## src/rtl/lfsr_prbs_generator.sv

```systemverilog
// rtl/lfsr_prbs_generator.sv - Fibonacci LFSR PRBS generator with MSB-first word packing and backpressure
//
// Ports:
//   clock       sole clock, rising edge
//   rst         asynchronous active-high reset
//   seed        value captured into the LFSR (and the wrap reference) on load
//   load        seed load strobe; wins over enable
//   taps        feedback tap mask captured on taps_load
//   taps_load   tap mask load strobe
//   enable      request one LFSR shift this cycle
//   out_ready   consumer accepts the current word this cycle
//   q           serial bit, state MSB
//   data        packed output word, first bit in the MSB
//   data_valid  data holds a complete word
//   state       current LFSR state
//   wrapped     one-cycle pulse after a shift lands on the last loaded seed
//   cfg_err     one-cycle pulse on zero seed, zero taps, or zero-state guard
module lfsr_prbs_generator #(
  parameter int unsigned       WIDTH        = 32,
  parameter int unsigned       OUT_BITS     = 8,
  parameter logic [WIDTH-1:0]  DEFAULT_TAPS = WIDTH'(32'h8020_0003),
  parameter logic [WIDTH-1:0]  DEFAULT_SEED = WIDTH'(1)
) (
  input  logic                clock,
  input  logic                rst,
  input  logic [WIDTH-1:0]    seed,
  input  logic                load,
  input  logic [WIDTH-1:0]    taps,
  input  logic                taps_load,
  input  logic                enable,
  input  logic                out_ready,
  output logic                q,
  output logic [OUT_BITS-1:0] data,
  output logic                data_valid,
  output logic [WIDTH-1:0]    state,
  output logic                wrapped,
  output logic                cfg_err
);

  // Bit counter runs 0..OUT_BITS-1; a single-bit word still needs a 1-bit counter.
  localparam int unsigned      CNT_W    = (OUT_BITS > 1) ? $clog2(OUT_BITS) : 1;
  localparam logic [CNT_W-1:0] LAST_BIT = CNT_W'(OUT_BITS - 1);

  logic [WIDTH-1:0]    state_r;
  logic [WIDTH-1:0]    seed_reg;
  logic [WIDTH-1:0]    tap_reg;
  logic [CNT_W-1:0]    bit_cnt;
  logic [OUT_BITS-1:0] word_buf;
  logic [OUT_BITS-1:0] data_r;
  logic                data_valid_r;
  logic                wrapped_r;
  logic                cfg_err_r;

  logic                stall;
  logic                do_shift;
  logic                fb;
  logic [WIDTH-1:0]    shifted;
  logic                shift_zero;
  logic [WIDTH-1:0]    shift_next;
  logic [OUT_BITS-1:0] buf_next;
  logic                word_done;
  logic                seed_zero;
  logic                taps_zero;
  logic [WIDTH-1:0]    load_value;

  always_comb begin
    stall      = data_valid_r & ~out_ready;
    do_shift   = enable & ~load & ~stall;

    fb         = ^(state_r & tap_reg);
    shifted    = {state_r[WIDTH-2:0], fb};
    // A stuck-at-zero LFSR would never recover, so zero is replaced by the default seed.
    shift_zero = (shifted == '0);
    shift_next = shift_zero ? DEFAULT_SEED : shifted;

    // The outgoing bit is the pre-shift MSB; shifting in at the LSB leaves the
    // first bit of the word in the MSB once OUT_BITS bits have arrived.
    buf_next   = (word_buf << 1) | OUT_BITS'(state_r[WIDTH-1]);
    word_done  = do_shift & (bit_cnt == LAST_BIT);

    seed_zero  = (seed == '0);
    taps_zero  = (taps == '0);
    load_value = seed_zero ? DEFAULT_SEED : seed;
  end

  // Tap mask: a zero mask is rejected and the previous mask kept.
  always_ff @(posedge clock or posedge rst) begin
    if (rst) begin
      tap_reg <= DEFAULT_TAPS;
    end else if (taps_load && !taps_zero) begin
      tap_reg <= taps;
    end
  end

  // LFSR state and the wrap reference seed.
  always_ff @(posedge clock or posedge rst) begin
    if (rst) begin
      state_r  <= DEFAULT_SEED;
      seed_reg <= DEFAULT_SEED;
    end else if (load) begin
      state_r  <= load_value;
      seed_reg <= load_value;
    end else if (do_shift) begin
      state_r  <= shift_next;
    end
  end

  // Word assembly and output handshake.
  always_ff @(posedge clock or posedge rst) begin
    if (rst) begin
      bit_cnt      <= '0;
      word_buf     <= '0;
      data_r       <= '0;
      data_valid_r <= 1'b0;
    end else if (load) begin
      bit_cnt      <= '0;
      word_buf     <= '0;
      data_valid_r <= 1'b0;
    end else begin
      // Consumption first; a word completing on the same edge overrides it.
      if (data_valid_r && out_ready) begin
        data_valid_r <= 1'b0;
      end
      if (do_shift) begin
        if (word_done) begin
          data_r       <= buf_next;
          data_valid_r <= 1'b1;
          bit_cnt      <= '0;
          word_buf     <= '0;
        end else begin
          word_buf     <= buf_next;
          bit_cnt      <= bit_cnt + 1'b1;
        end
      end
    end
  end

  // Single-cycle status pulses. All error sources share one register so
  // simultaneous errors still produce one pulse.
  always_ff @(posedge clock or posedge rst) begin
    if (rst) begin
      wrapped_r <= 1'b0;
      cfg_err_r <= 1'b0;
    end else begin
      wrapped_r <= do_shift & (shift_next == seed_reg);
      cfg_err_r <= (load & seed_zero) | (taps_load & taps_zero) | (do_shift & shift_zero);
    end
  end

  assign q          = state_r[WIDTH-1];
  assign state      = state_r;
  assign data       = data_r;
  assign data_valid = data_valid_r;
  assign wrapped    = wrapped_r;
  assign cfg_err    = cfg_err_r;

endmodule

```

## config.mk

```make
export PLATFORM = ihp-sg13g2
export DESIGN_NAME = lfsr_prbs_generator
export DESIGN_NICKNAME = d
export VERILOG_FILES = /design/src/rtl/lfsr_prbs_generator.sv
export SDC_FILE = /design/constraint.sdc
export NUM_CORES = 1
export LEC_CHECK = 0
export BUFFER_PORTS_ARGS = -buffer_cell sg13g2_buf_2
export CAP_MARGIN = 30
export CORE_MARGIN = 20
export CORE_UTILIZATION = 60
export DETAILED_ROUTE_END_ITERATION = 12
export MAX_ROUTING_LAYER = Metal4
export PLACE_DENSITY = 0.95
export SYNTH_ARGS = -nofsm -noshare
export SYNTH_HDL_FRONTEND = slang
export SYNTH_SLANG_ARGS = --single-unit
```

## constraint.sdc

```tcl
create_clock -name clock -period 6.3 [get_ports clock]
set_clock_uncertainty 0.2 [all_clocks]
set_input_delay 0.315 -clock clock [delete_from_list [all_inputs] [get_ports clock]]
set_output_delay 0.315 -clock clock [all_outputs]
set_load 0.05 [all_outputs]
```

# [Word level (Yosys, flattened, before mapping)]
# Index checks and enable logic that the tools add are counted.
[op_classes] n_addsub=1 eq_ne=2 mux=14 n_bitwise=15 reduce_logical=9
[op_table] cell="32-bit 2-to-1 mux" count=4
[op_table] cell="32-bit logical NOT" count=3
[op_table] cell="32-bit bitwise AND" count=1
[op_table] cell="32-bit == test" count=1
[op_table] cell="32-bit parity" count=1
[op_table] cell="7-bit 2-to-1 mux" count=3
[op_table] cell="3-bit 2-to-1 mux" count=3
[op_table] cell="1-bit bitwise AND" count=8
[op_table] cell="8-bit by 1-bit bitwise OR with 8-bit output" count=1
[op_table] cell="1-bit 2-to-1 mux" count=4
[op_table] cell="3-bit by 1-bit adder with 3-bit output (second input constant)" count=1
[op_table] cell="3-bit == test (second input constant)" count=1
[op_table] cell="1-bit inverter" count=3
[op_table] cell="3-bit AND reduction" count=1
[op_table] cell="1-bit logical AND" count=2
[op_table] cell="1-bit bitwise OR" count=2
[op_table] cell="2-bit nonzero test" count=1
[op_table] cell="1-bit logical NOT" count=1
[totals] ff_bits=117 input_bits=70 out_inout_bits=44 word_cells=50

# [Longest topological paths before layout]
# Gate-level depths: netlist of the first run.
[logic_depth] depth_word=8 depth_mapped=8 depth_no_buf=8

# [Least setup slack after synthesis of the first run]
# OpenSTA, ideal clock, no wires.
[synth_path] kind="reg-to-reg" start="reg state_r[21] (netlist: state[21])" end="reg wrapped_r (netlist: wrapped)" setup_time_ns=0.122 arrival_time_ns=1.262 required_ns=5.978 slack_ns=4.716 path_stages_with_launch=9 path_buffers=0 synth_period_minus_slack_ns=1.584 path_cell_list="dfrbpq_1 -> nor2b_2 -> xnor2_1 -> xnor2_1 -> xnor2_1 -> xnor2_1 -> xnor2_1 -> a21o_1 -> a21oi_1"
[synth_via] elab_chain_len=6
[synth_rtl] item="start: declaration" line="44" source="logic [WIDTH-1:0] state_r;"
[synth_rtl] item="start signal: assignment" line="101" source="state_r <= load_value;"
[synth_rtl] item="start signal: assignment" line="104" source="state_r <= shift_next;"
[synth_rtl] item="32-bit bitwise AND" line="70" source="fb = ^(state_r & tap_reg);"
[synth_rtl] item="32-bit parity" line="70"
[synth_rtl] item="32-bit logical NOT" line="73" source="shift_zero = (shifted == '0);"
[synth_rtl] item="32-bit 2-to-1 mux *" line="74" source="shift_next = shift_zero ? DEFAULT_SEED : shifted;"
[synth_rtl] item="32-bit == test *" line="145" source="wrapped_r <= do_shift & (shift_next == seed_reg);"
[synth_rtl] item="1-bit bitwise AND *" line="145"
[synth_rtl] item="end signal: assignment" line="145"
[synth_rtl] item="end: declaration" line="51" source="logic wrapped_r;"
# Every way passes the cells marked *; elsewhere a longest branch is shown, timed or not.
# A chain may end at the register's enable or synchronous reset.

# [Worst setup path after layout of the first run]
[layout_path] start="in taps[26]" end="reg tap_reg[15]"
[layout_via] elab_chain_len=3
[layout_rtl] item="start: declaration" line="28" source="input logic [WIDTH-1:0] taps,"
[layout_rtl] item="32-bit logical NOT" line="82" source="taps_zero = (taps == '0);"
[layout_rtl] item="1-bit logical NOT" line="90" source="end else if (taps_load && !taps_zero) begin"
[layout_rtl] item="1-bit logical AND" line="90"
[layout_rtl] item="end signal: assignment" line="91" source="tap_reg <= taps;"
[layout_rtl] item="end: declaration" line="46" source="logic [WIDTH-1:0] tap_reg;"
# Every way passes these cells.

==> summary by stage, run 1 <==
Die
The floorplan step set the die width to 170 µm. For this design the top-level I/O count stands at 114. The number of placement rows is 33. In this run the standard cell core region covers 0.0162 mm². The initial core utilization is 62.9%. The full die area is 0.0290 mm².

From bottom edge to top edge, the die measures 170 µm. For this floorplan the total number of well-tap instances is 0.

Worst setup path
The maximum fanout along the worst path is 8. STA puts the critical path data arrival time at 2860 ps. By startpoint and endpoint, the worst setup path is classified as in -> reg. The startpoint class of the critical path is a primary input.

The critical path goes through dlygate4sd3_1 -> buf_2 -> nor4_1 -> nand4_1 -> o21ai_1 -> buf_1 -> buf_1 -> buf_1 -> mux2_1. The critical path endpoint category is a register. Data on the critical path is required at its endpoint by 6410 ps.

On the critical path, the stage with the largest delay is an instance of sg13g2_o21ai_1. Among the stages of the critical path, the cell type that occurs most often is sg13g2_buf_1. The largest stage delay on the critical path is 550 ps.

Global route
Entering global routing, the biggest net connects 17 pins. The number of global-route vias before repair is 5,628. The overall global routing resource usage is 20.2%. The total congestion overflow is 0. The initial antenna violation count is 0. The first global-routing pass estimated 45,800 µm of wire.

Route
The count of routing violations after the opening detailed-route iteration is 599. The total wirelength of the detailed-routed design is 31,200 µm. In this run the remaining antenna-violating nets after routing total 0. Dividing the detail-routed via count by the number of cells gives 7.14. The detailed router placed 5,907 vias in this run. The wire length per cell after detailed routing is 37.7 µm.

In the routed design, unresolved DRC markers number 0. The number of search-and-repair iterations in the first detailed-routing pass is 5.

STA
The number of max-fanout violations in the final report is 1. The final count of pins violating max slew is 0. Derived from the worst setup path, the maximum achievable clock frequency is 364 MHz. The worst slew slack as a fraction of its limit is 75.9%. The setup slack of the critical path after layout is 3550 ps. The number of failing setup endpoints in the final timing report is 0. The smallest clock period supported by the final layout is computed as 2750 ps. The final-report hold violation count was 0. Setup repair after global routing left no endpoint under its margin. At the pin with the least slew margin, the transition time is 604 ps. The share of the cycle needed by the critical path after routing is 43.6%.

After routing, the total negative slack on setup checks comes to 0 ps.

Power
Across the VDD grid, the largest voltage drop is 3.73 mV. The power density over the cells is 155 mW/mm². For this design the static power due to leakage is 312 nW.

Clock tree
Counting the buffers created by CTS gives 49. The clock insertion delay at the later pin of the skew report is 440 ps. The clock passes through at most 3 buffers. The number of setup buffers added after CTS is 0.

The number of clock sinks is 117. The TritonCTS clock tree is built. The tree is rooted in a sg13g2_buf_4.

The count of H-tree levels built during CTS is 5. After clock tree synthesis, the clock-pin slew on the worst setup and hold paths is 50 ps.

Logic synthesis
The register bit total from synthesis is 117. The number of instances in the synthesized netlist is 559. The number of nets handed over by synthesis was 629. The portion of the post-synthesis area used by sequential elements is 56.2%. For this run, the number of Yosys warnings is 1. The count of distinct cell types in the synthesized netlist is 24. The synthesized cell area is 0.0102 mm². The mean cell area of the mapped netlist is 18.3 µm².

Hold path
The worst hold path belongs to the class reg -> reg.

Place
The placed wire-length estimate is 19,200 µm. The post-placement setup slack is 3740 ps. Input and output buffers added on the ports amount to 113.

The final weighted congestion in routability-driven placement is 0.672.

Final layout
The fraction of final layout cells sized beyond drive strength 1 is 19.8%. Cells fill 82.8% of the core in the end. The relative area change from synthesis to final layout is 31.7%. The number of antenna diodes in the final layout is 0. At the end of the flow, the number of nets in the layout was 888.

Run status
The checks that failed: fanout limit. The run finished, with violations left.

Flow run
The count of maximum capacitance violations is 0.
-- through the flow --
step / power, mW / cells / area [µm²] / hold slack [ps]
after floorplan: 1.30 / 559 / 10200 / 60.4
after global placement: 1.37 / 698 / 11400 / 74.9
after detailed placement: 1.39 / 698 / 11400 / 91.8
after CTS: 2.03 / 827 / 13400 / 82.9
after global routing: 2.13 / 827 / 13400 / 117
final: 2.08 / 827 / 13400 / 110
-- layout by cell type, fill, tap and decap left out --
cell / Yosys / layout
sg13g2_a21o_1: 1 / 1
sg13g2_a21oi_1: 35 / 35
sg13g2_a22oi_1: 7 / 7
sg13g2_and2_1: 32 / 32
sg13g2_buf_1: 22 / 52
sg13g2_buf_2: 1 / 113
sg13g2_buf_4: 3 / 33
sg13g2_buf_8: 0 / 16
sg13g2_dfrbpq_1: 117 / 117
sg13g2_dlygate4sd3_1: 0 / 69
sg13g2_inv_1: 42 / 53
sg13g2_mux2_1: 36 / 36
sg13g2_nand2_1: 65 / 65
sg13g2_nand2_2: 1 / 1
sg13g2_nand2b_1: 5 / 5
sg13g2_nand3_1: 4 / 4
sg13g2_nand4_1: 8 / 8
sg13g2_nor2_1: 10 / 10
sg13g2_nor2b_2: 1 / 1
sg13g2_nor3_1: 3 / 3
sg13g2_nor4_1: 29 / 29
sg13g2_o21ai_1: 70 / 70
sg13g2_or2_1: 1 / 1
sg13g2_or4_1: 1 / 1
sg13g2_xnor2_1: 30 / 30
sg13g2_xor2_1: 35 / 35
-- layer usage --
layer	part of all wire (%)	track usage [%]	wire length, µm	vias to the layer above
Metal1	-	-	-	2519
Metal2	49	38.8	15300	2802
Metal3	36	18.2	11400	586
Metal4	15	4.19	4570	0
Metal5	0	-	0	-
-- power breakdown --
part	internal (mW)	switching (mW)
sequential	1.06	0.0567
combinational	0.134	0.188
clock	0.382	0.259
-- cell type report --
class | count | area (µm²)
inverters | 42 | 229
multi-input cells | 374 | 4030
repair buffers | 234 | 2530
clock inverters | 11 | 59.9
fillers | 480 | 2790
flip-flops and latches | 117 | 5730
clock buffers | 49 | 856
-- Yosys cell counts --
master,number,area (µm²)
sg13g2_dfrbpq_1,117,5730
sg13g2_o21ai_1,70,635
sg13g2_nand2_1,65,472
sg13g2_inv_1,42,229
sg13g2_mux2_1,36,653
sg13g2_a21oi_1,35,318
sg13g2_xor2_1,35,508
sg13g2_and2_1,32,290
sg13g2_xnor2_1,30,435
sg13g2_nor4_1,29,316
sg13g2_buf_1,22,160
sg13g2_nor2_1,10,72.6
sg13g2_nand4_1,8,87.1
sg13g2_a22oi_1,7,75.9
sg13g2_nand2b_1,5,45.4
sg13g2_nand3_1,4,36.3
sg13g2_buf_4,3,43.5
sg13g2_nor3_1,3,27.2
sg13g2_a21o_1,1,12.7
sg13g2_buf_2,1,9.07
sg13g2_nand2_2,1,10.9
sg13g2_nor2b_2,1,12.7
sg13g2_or2_1,1,9.07
sg13g2_or4_1,1,14.5
-- kinds of logic after synthesis --
logic type	synth area share, %
AO/OA/AOI/OAI	10.2
XOR/XNOR	9.25
buffers and inverters	4.32
flip-flops	56.2
multiplexers	6.40
AND/OR/NAND/NOR	13.7
-- timing repair --
item	in CTS	in global routing
gates resized for setup	0	0
hold buffers	69	0
endpoints found under the hold margin	101	0
-- final timing paths --
| check | depth (start not counted) | start | to | slack [ps] |
|---|---|---|---|---|
| worst max-delay path | 9 | taps[26] | tap_reg[15] | 3550 |
| worst min-delay path | 2 | seed_reg[8] | seed_reg[8] | 110 |
| worst max register to register | 8 | state[8] | cfg_err | 4300 |
| worst min register to register | 2 | seed_reg[8] | seed_reg[8] | 110 |
| max in group asynchronous | 10 | rst | word_buf[3] | 3970 |
| min in group asynchronous | 3 | rst | seed_reg[23] | 360 |
-- worst max-delay path, delay by kind of cell --
kind | cells | cell delay [ps]
buffers and inverters | 5 | 1200
muxes | 1 | 240
AOI/OAI and AO/OA | 1 | 550
and+or+nand+nor | 2 | 540
No activity file was read; power rests on OpenSTA's default activity.
==> run 2: changes to the inputs <==
--- a/config.mk
+++ b/config.mk
@@ -8,10 +8,10 @@
 export BUFFER_PORTS_ARGS = -buffer_cell sg13g2_buf_2
 export CAP_MARGIN = 30
 export CORE_MARGIN = 20
-export CORE_UTILIZATION = 60
+export CORE_UTILIZATION = 50
 export DETAILED_ROUTE_END_ITERATION = 12
 export MAX_ROUTING_LAYER = Metal4
-export PLACE_DENSITY = 0.95
+export PLACE_DENSITY = 0.89
 export SYNTH_ARGS = -nofsm -noshare
 export SYNTH_HDL_FRONTEND = slang
 export SYNTH_SLANG_ARGS = --single-unit
==> constraint.sdc (replaced) <==
create_clock -name clock -period 2.4 [get_ports clock]
set_clock_uncertainty 0.2 [all_clocks]
set_input_delay 0.12 -clock clock [delete_from_list [all_inputs] [get_ports clock]]
set_output_delay 0.12 -clock clock [all_outputs]
set_load 0.05 [all_outputs]
==> summary by stage, run 2 (same netlist as run 1, synthesis figures left out) <==
Route
The count of routing violations after the opening detailed-route iteration was 465 (was 599). The Metal4 routed wirelength is 2230 µm (was 4570 µm). The number of DRC violations after detailed routing is 0 (unchanged).

The wire length per cell after detailed routing came to 34.5 µm (was 37.7 µm). The Metal2 wire length is 14,400 µm (was 15,300 µm). The routed wire length on Metal3 is 11,900 µm (was 11,400 µm). The detailed-route vias per instance is 6.68 (was 7.14).

The total wirelength of the detailed-routed design is 28,500 µm (was 31,200 µm). The total via count after detailed routing is 5,507 (was 5,907). The number of antenna-violating nets in the routed design came to 0 (unchanged). The number of search-and-repair iterations in the first detailed-routing pass was 5 (unchanged).

Hold path
The terminating pin of the worst hold path is tap_reg[31] (was seed_reg[8]). The type of the most critical hold path is in -> reg (was reg -> reg). The hold path depth is 3 (was 2). The beginning of the worst hold path is taps[31] (was seed_reg[8]).

STA
Setup repair after global routing missed its margin: false (unchanged). The fmax is 463 MHz. After layout, the minimum clock period comes to 2160 ps.

The final count of pins violating max slew came to 0 (unchanged). The final-report hold violation count is 0 (unchanged). The setup TNS was 0 ps (unchanged). The number of max-fanout violations in the final report is 1 (unchanged). The number of failing setup endpoints in the final timing report is 0 (unchanged). The worst slew slack as a fraction of its limit was 80.3% (was 75.9%). The slew at the pin closest to its max-slew limit was 495 ps (was 604 ps). After layout, the worst path uses 90.1% of the clock period.

Global route
The wire length of the first global-routing pass is 42,600 µm (was 45,800 µm). The overall global routing resource usage was 15.8% (was 20.2%). The maximum number of pins on one net before global-route repair is 17 (unchanged). The number of global-route vias before repair is 5,466 (was 5,628). The total congestion overflow is 0 (unchanged). The initial antenna violation count came to 0 (unchanged).

Clock tree
The number of instances resized during post-cts repair is 0 (unchanged). The number of buffers created by CTS is 49 (unchanged). The clock insertion delay at the later pin of the skew report was 370 ps (was 440 ps). The CTS root buffer is sg13g2_buf_8 (was sg13g2_buf_4). The TritonCTS clock tree is built (unchanged). The count of H-tree levels built during CTS is 5 (unchanged). The number of clock sinks was 117 (unchanged). The maximum buffer depth of the clock tree came to 3 (unchanged).

The clock transition time at the flip-flop clock pins of the worst setup and hold paths was 20 ps (was 50 ps).

Final layout
The relative area change from synthesis to final layout is 38.4% (was 31.7%). The area occupied by multi-input gates is 0.00403 mm² (unchanged). The number of antenna repair diodes is 0 (unchanged).

The leading cell type in the layout, fill and taps excluded is sg13g2_dfrbpq_1 (unchanged). The register area came to 0.00573 mm² (unchanged). The fraction of final layout cells sized beyond drive strength 1 is 20.5% (was 19.8%).

Most used cells in the layout excluding fill and tap cells: 117 x sg13g2_dfrbpq_1, 114 x sg13g2_buf_2, 71 x sg13g2_dlygate4sd3_1 (was 117 x sg13g2_dfrbpq_1, 113 x sg13g2_buf_2, 70 x sg13g2_o21ai_1). The share of the core filled with cells in the final layout was 70.8% (was 82.8%). The final design area excluding fillers was 0.0141 mm² (was 0.0134 mm²). The number of nets in the finished design is 886 (was 888).

The number of fillers in the final layout is 780 (was 480). The final standard cell count with taps included and fillers excluded is 825 (was 827).

Worst setup path
The end of the worst register-to-register path is data_valid (was cfg_err). The setup slack on the worst flop-to-flop path is 540 ps (was 4300 ps). The type of the setup path with the least slack is in -> reg (unchanged).

The startpoint class of the critical path is a primary input (unchanged). The number of gates on the worst path with buffers counted is 8 (was 9). The number of cells traversed by the worst register-to-register path is 8 (unchanged).

The largest stage delay on the critical path is 460 ps (was 550 ps). The cell at the slowest stage of the critical path is sg13g2_o21ai_1 (unchanged). Worst path cell trace: dlygate4sd3_1 -> buf_2 -> nor4_1 -> nand4_1 -> o21ai_1 -> nand2_1 -> o21ai_1 -> dlygate4sd3_1 (was dlygate4sd3_1 -> buf_2 -> nor4_1 -> nand4_1 -> o21ai_1 -> buf_1 -> buf_1 -> buf_1 -> mux2_1).

The critical path endpoint category is a register (unchanged). The worst path arrival time was 2210 ps (was 2860 ps). The beginning of the worst register-to-register path was data_valid (was state[8]). The cell family with the largest share of critical-path delay is buffers and inverters (unchanged). The worst path buffer plus inverter count was 3 (was 5). The required time at the endpoint of the critical path is 2450 ps (was 6410 ps). The maximum fanout along the worst path is 7 (was 8).

Run status
Status: finished, violations left (unchanged). Violated checks: fanout limit (unchanged).

Die
The die span in x is 183 µm (was 170 µm). The total number of tap cells is 0 (unchanged). The number of top-level pins came to 114 (unchanged). The floorplan die height is 183 µm (was 170 µm). The area of the placeable core was 0.0199 mm² (was 0.0162 mm²). The full die area is 0.0334 mm² (was 0.0290 mm²). The initial core utilization is 51.2% (was 62.9%). The number of placement rows is 37 (was 33).

Power
The power density over the cells is 463 mW/mm² (was 155 mW/mm²). The post-layout total power is 6.54 mW (was 2.08 mW). The maximum ir drop on the vdd rail was 7.89 mV (was 3.73 mV). The cell leakage power is 511 nW (was 312 nW).

Place
The quantity of I/O buffers inserted on ports is 113 (unchanged). The number of cells in the design after placement came to 694 (was 698). The placed wire-length estimate is 18,800 µm (was 19,200 µm). The placement-stage cell area is 0.0114 mm² (about the same). The final weighted congestion in routability-driven placement is 0.704 (was 0.672).

Flow run
The count of maximum capacitance violations is 0 (unchanged).
run 2: changes by cell type in the layout (fill, tap and decap cells not counted):
| cell | delta |
|---|---|
| sg13g2_buf_16 | +16 |
| sg13g2_buf_8 | +18 |
| sg13g2_inv_1 | -1 |
| sg13g2_buf_2 | +1 |
| sg13g2_inv_2 | +1 |
| sg13g2_buf_1 | -8 |
| sg13g2_buf_4 | -31 |
| sg13g2_dlygate4sd3_1 | +2 |
run 2: how the worst max path moves through the flow:
stage	from	end	slack, ps
6_report	taps[27]	tap_reg[21]	240
5_1_grt	taps[6]	tap_reg[21]	130
4_1_cts	taps[27]	tap_reg[21]	320
3_5_place_dp	taps[26]	tap_reg[5]	450
3_3_place_gp	taps[5]	tap_reg[23]	530
2_1_floorplan	state[21]	wrapped	820
run 2: timing repair:
action / in CTS / in global routing
endpoints found under the setup margin: 0 / 0
setup buffers: 0 / 0
endpoints found under the hold margin: 120 / 0
hold buffers: 71 / 0
run 2: power by group:
part           total [mW]  switching [mW]  internal (mW)
registers            2.94           0.139           2.80
logic               0.794           0.439          0.354
clock network        2.80           0.816           1.99
total                6.54            1.39           5.14
run 2: layout make-up:
type | count | area share [%]
clock buffers | 49 | 10.7
clock inverters | 11 | 0.424
inverters | 42 | 1.63
multi-input cells | 374 | 28.5
flip-flops and latches | 117 | 40.6
repair buffers | 232 | 18.2
run 2: routing by layer:
| metal | track usage (%) | up-vias | share of wire (%) |
|---|---|---|---|
| Metal3 | 16.1 | 340 | 42 |
| Metal2 | 30.2 | 2661 | 50 |
| Metal5 | - | - | 0 |
| Metal1 | - | 2506 | - |
| Metal4 | 0.863 | 0 | 7.8 |
run 2: through the flow:
step / hold WS, ps / worst slack (ps)
global route: 55.3 / 132
CTS: 67.0 / 323
detailed placement: 78.0 / 452
finish: 87.6 / 238
global placement: 72.6 / 526
floorplan: 1.25 / 816
run 2: worst min-delay path, delay by kind of cell:
family	cells	cell delay, ps
buffers and inverters	2	450
AO/OA/AOI/OAI	1	60
==> run 3: changes to the inputs <==
--- a/config.mk
+++ b/config.mk
@@ -8,10 +8,10 @@
 export BUFFER_PORTS_ARGS = -buffer_cell sg13g2_buf_2
 export CAP_MARGIN = 30
 export CORE_MARGIN = 20
-export CORE_UTILIZATION = 50
+export CORE_UTILIZATION = 45
 export DETAILED_ROUTE_END_ITERATION = 12
 export MAX_ROUTING_LAYER = Metal4
-export PLACE_DENSITY = 0.89
+export PLACE_DENSITY = 0.82
 export SYNTH_ARGS = -nofsm -noshare
 export SYNTH_HDL_FRONTEND = slang
 export SYNTH_SLANG_ARGS = --single-unit
==> summary by stage, run 3 (same netlist as run 1, synthesis figures left out) <==
STA
The setup TNS is 0 ps (unchanged). The worst slew slack as a fraction of its limit is 85.0% (was 80.3%). Setup repair after global routing missed its margin: false (unchanged). The slew at the pin closest to its max-slew limit is 377 ps (was 495 ps). The final critical delay including setup and external delays came to 2060 ps (was 2160 ps). The number of failing setup endpoints in the final timing report is 0 (unchanged). The final count of pins violating max slew came to 0 (unchanged). The fmax is 485 MHz (was 463 MHz). The final-report hold violation count is 0 (unchanged). The share of the cycle needed by the critical path after routing was 85.9% (was 90.1%).

The number of max-fanout violations in the final report is 1 (unchanged).

Place
The placement-stage cell area is 0.0114 mm² (about the same). The number of cells in the design after placement is 698 (was 694). The quantity of I/O buffers inserted on ports is 113 (unchanged).

The final weighted congestion in routability-driven placement is 0.692 (was 0.704). The placed wire-length estimate was 19,300 µm (was 18,800 µm).

Worst setup path
The start point of the critical path is taps[16] (was taps[27]). The type of the setup path with the least slack is in -> reg (unchanged). The startpoint class of the critical path is a primary input (unchanged). The end of the worst register-to-register path is data_valid (unchanged). The required time at the endpoint of the critical path came to 2440 ps (was 2450 ps). The setup slack on the worst flop-to-flop path is 660 ps (was 540 ps).

The beginning of the worst register-to-register path is data_valid (unchanged). The critical path endpoint category is a register (unchanged). The worst path arrival time is 2100 ps (was 2210 ps). The maximum fanout along the worst path is 8 (was 7). The number of cells traversed by the worst register-to-register path is 7 (was 8). The end of the critical path was tap_reg[1] (was tap_reg[21]).

Final layout
Most used cells in the layout excluding fill and tap cells: 117 x sg13g2_dfrbpq_1, 113 x sg13g2_buf_2, 74 x sg13g2_dlygate4sd3_1 (was 117 x sg13g2_dfrbpq_1, 114 x sg13g2_buf_2, 71 x sg13g2_dlygate4sd3_1). The share of the core filled with cells in the final layout is 64.0% (was 70.8%). The number of antenna repair diodes is 0 (unchanged). The final standard cell count with taps included and fillers excluded is 832 (was 825). The final design area excluding fillers is 0.0142 mm² (was 0.0141 mm²).

The relative area change from synthesis to final layout was 38.9% (was 38.4%). The number of fillers in the final layout is 1,025 (was 780). The number of nets in the finished design is 893 (was 886). The fraction of final layout cells sized beyond drive strength 1 is 19.8% (was 20.5%).

The leading cell type in the layout, fill and taps excluded is sg13g2_dfrbpq_1 (unchanged).

Die
The total number of tap cells was 0 (unchanged). The die span in x came to 191 µm (was 183 µm). The area of the placeable core came to 0.0221 mm² (was 0.0199 mm²).

The number of top-level pins is 114 (unchanged). The initial core utilization is 46.1% (was 51.2%). The floorplan die height is 191 µm (was 183 µm).

The number of placement rows was 39 (was 37). The full die area was 0.0363 mm² (was 0.0334 mm²).

Route
The number of search-and-repair iterations in the first detailed-routing pass is 5 (unchanged). The number of antenna-violating nets in the routed design came to 0 (unchanged). The number of DRC violations after detailed routing came to 0 (unchanged). The wire length per cell after detailed routing is 32.6 µm (was 34.5 µm).

The Metal2 wire length came to 13,900 µm (was 14,400 µm). The detailed-route vias per instance is 6.42 (was 6.68). The count of routing violations after the opening detailed-route iteration came to 337 (was 465). The total via count after detailed routing is 5,345 (was 5,507). The Metal4 routed wirelength is 1390 µm (was 2230 µm). The routed wire length on Metal3 came to 11,800 µm (was 11,900 µm).

The total wirelength of the detailed-routed design is 27,100 µm (was 28,500 µm).

Clock tree
The clock transition time at the flip-flop clock pins of the worst setup and hold paths is 30 ps (was 20 ps). The clock insertion delay at the later pin of the skew report was 370 ps (about the same). The TritonCTS clock tree is built (unchanged).

The count of H-tree levels built during CTS is 5 (unchanged). The number of buffers created by CTS is 49 (unchanged). The maximum buffer depth of the clock tree is 3 (unchanged).

The number of instances resized during post-cts repair was 0 (unchanged). The CTS root buffer is sg13g2_buf_8 (unchanged). The number of clock sinks is 117 (unchanged).

Run status
Violated checks: fanout limit (unchanged). Status: finished, violations left (unchanged).

Flow run
The count of maximum capacitance violations was 0 (unchanged).

Power
The cell leakage power is 635 nW (was 511 nW). The fraction of power consumed by sequential logic came to 45.0% (about the same). The proportion of total power due to net switching is 21.1% (was 21.3%). The internal power contribution is 5.15 mW (was 5.14 mW).

The clock group share of total power is 42.8% (was 42.9%). The maximum ir drop on the vdd rail is 4.27 mV (was 7.89 mV). The combinational share of power is 12.2% (was 12.1%).

The post-layout total power came to 6.52 mW (was 6.54 mW). The reported net switching power is 1.38 mW (was 1.39 mW). The power density over the cells is 460 mW/mm² (was 463 mW/mm²).

Global route
The overall global routing resource usage is 13.9% (was 15.8%). The wire length of the first global-routing pass was 40,900 µm (was 42,600 µm). The total congestion overflow is 0 (unchanged). The maximum number of pins on one net before global-route repair is 17 (unchanged). The initial antenna violation count was 0 (unchanged).

The number of global-route vias before repair is 5,395 (was 5,466).

Hold path
The type of the most critical hold path is in -> async (was in -> reg).
-- run 3: changes by cell type in the layout (fill, tap and decap cells not counted) --
cell,delta
sg13g2_buf_1,+8
sg13g2_buf_2,-1
sg13g2_buf_4,-2
sg13g2_buf_8,-1
sg13g2_dlygate4sd3_1,+3
-- run 3: power groups by stage --
| stage | registers (mW) | clock network, mW | logic, mW |
|---|---|---|---|
| floorplan | 2.98 | 0 | 0.417 |
| global placement | 2.94 | 0 | 0.669 |
| detailed placement | 2.95 | 0 | 0.688 |
| CTS | 2.93 | 2.79 | 0.781 |
| global route | 2.95 | 2.90 | 0.846 |
| finish | 2.94 | 2.79 | 0.794 |
-- run 3: layer usage --
layer	global-route usage (%)	part of all wire (%)	vias to the layer above
Metal5	-	0	-
Metal4	0.383	5.1	0
Metal1	-	-	2531
Metal3	15.3	44	229
Metal2	25.5	51	2585
-- run 3: stage by stage --
step	hold slack, ps	setup slack, ps
after detailed placement	80.9	483
after global routing	21.6	202
final	17.5	339
after floorplan	1.25	816
after global placement	74.3	563
after CTS	15.5	389
-- run 3: layout make-up --
class	count	area [µm²]	share of cell area [%]
sequential	117	5730	40.5
multi-input combinational	374	4030	28.5
timing repair buffer	239	2610	18.4
clock buffer	49	1500	10.6
inverter	42	230	1.63
clock inverter	11	59.9	0.423
-- run 3: repair_timing --
item                      in CTS  in global routing
hold endpoints to repair     103                  0
hold buffers                  74                  0
setup buffers                  0                  0
-- run 3: how the worst min path moves through the flow --
stage / to / slack [ps] / depth (start not counted)
6_report: tap_reg[15] / 20 / 3
5_1_grt: tap_reg[15] / 20 / 3
4_1_cts: tap_reg[15] / 20 / 3
3_5_place_dp: tap_reg[21] / 80 / 2
3_3_place_gp: tap_reg[21] / 70 / 2
2_1_floorplan: tap_reg[1] / 1 / 1
-- run 3: worst max-delay path: stages --
cell                  delay [ps]
sg13g2_dlygate4sd3_1         360
sg13g2_buf_2                 100
sg13g2_nor4_1                260
sg13g2_nand4_1               250
sg13g2_o21ai_1               230
sg13g2_buf_1                 270
sg13g2_o21ai_1               100
sg13g2_dlygate4sd3_1         400
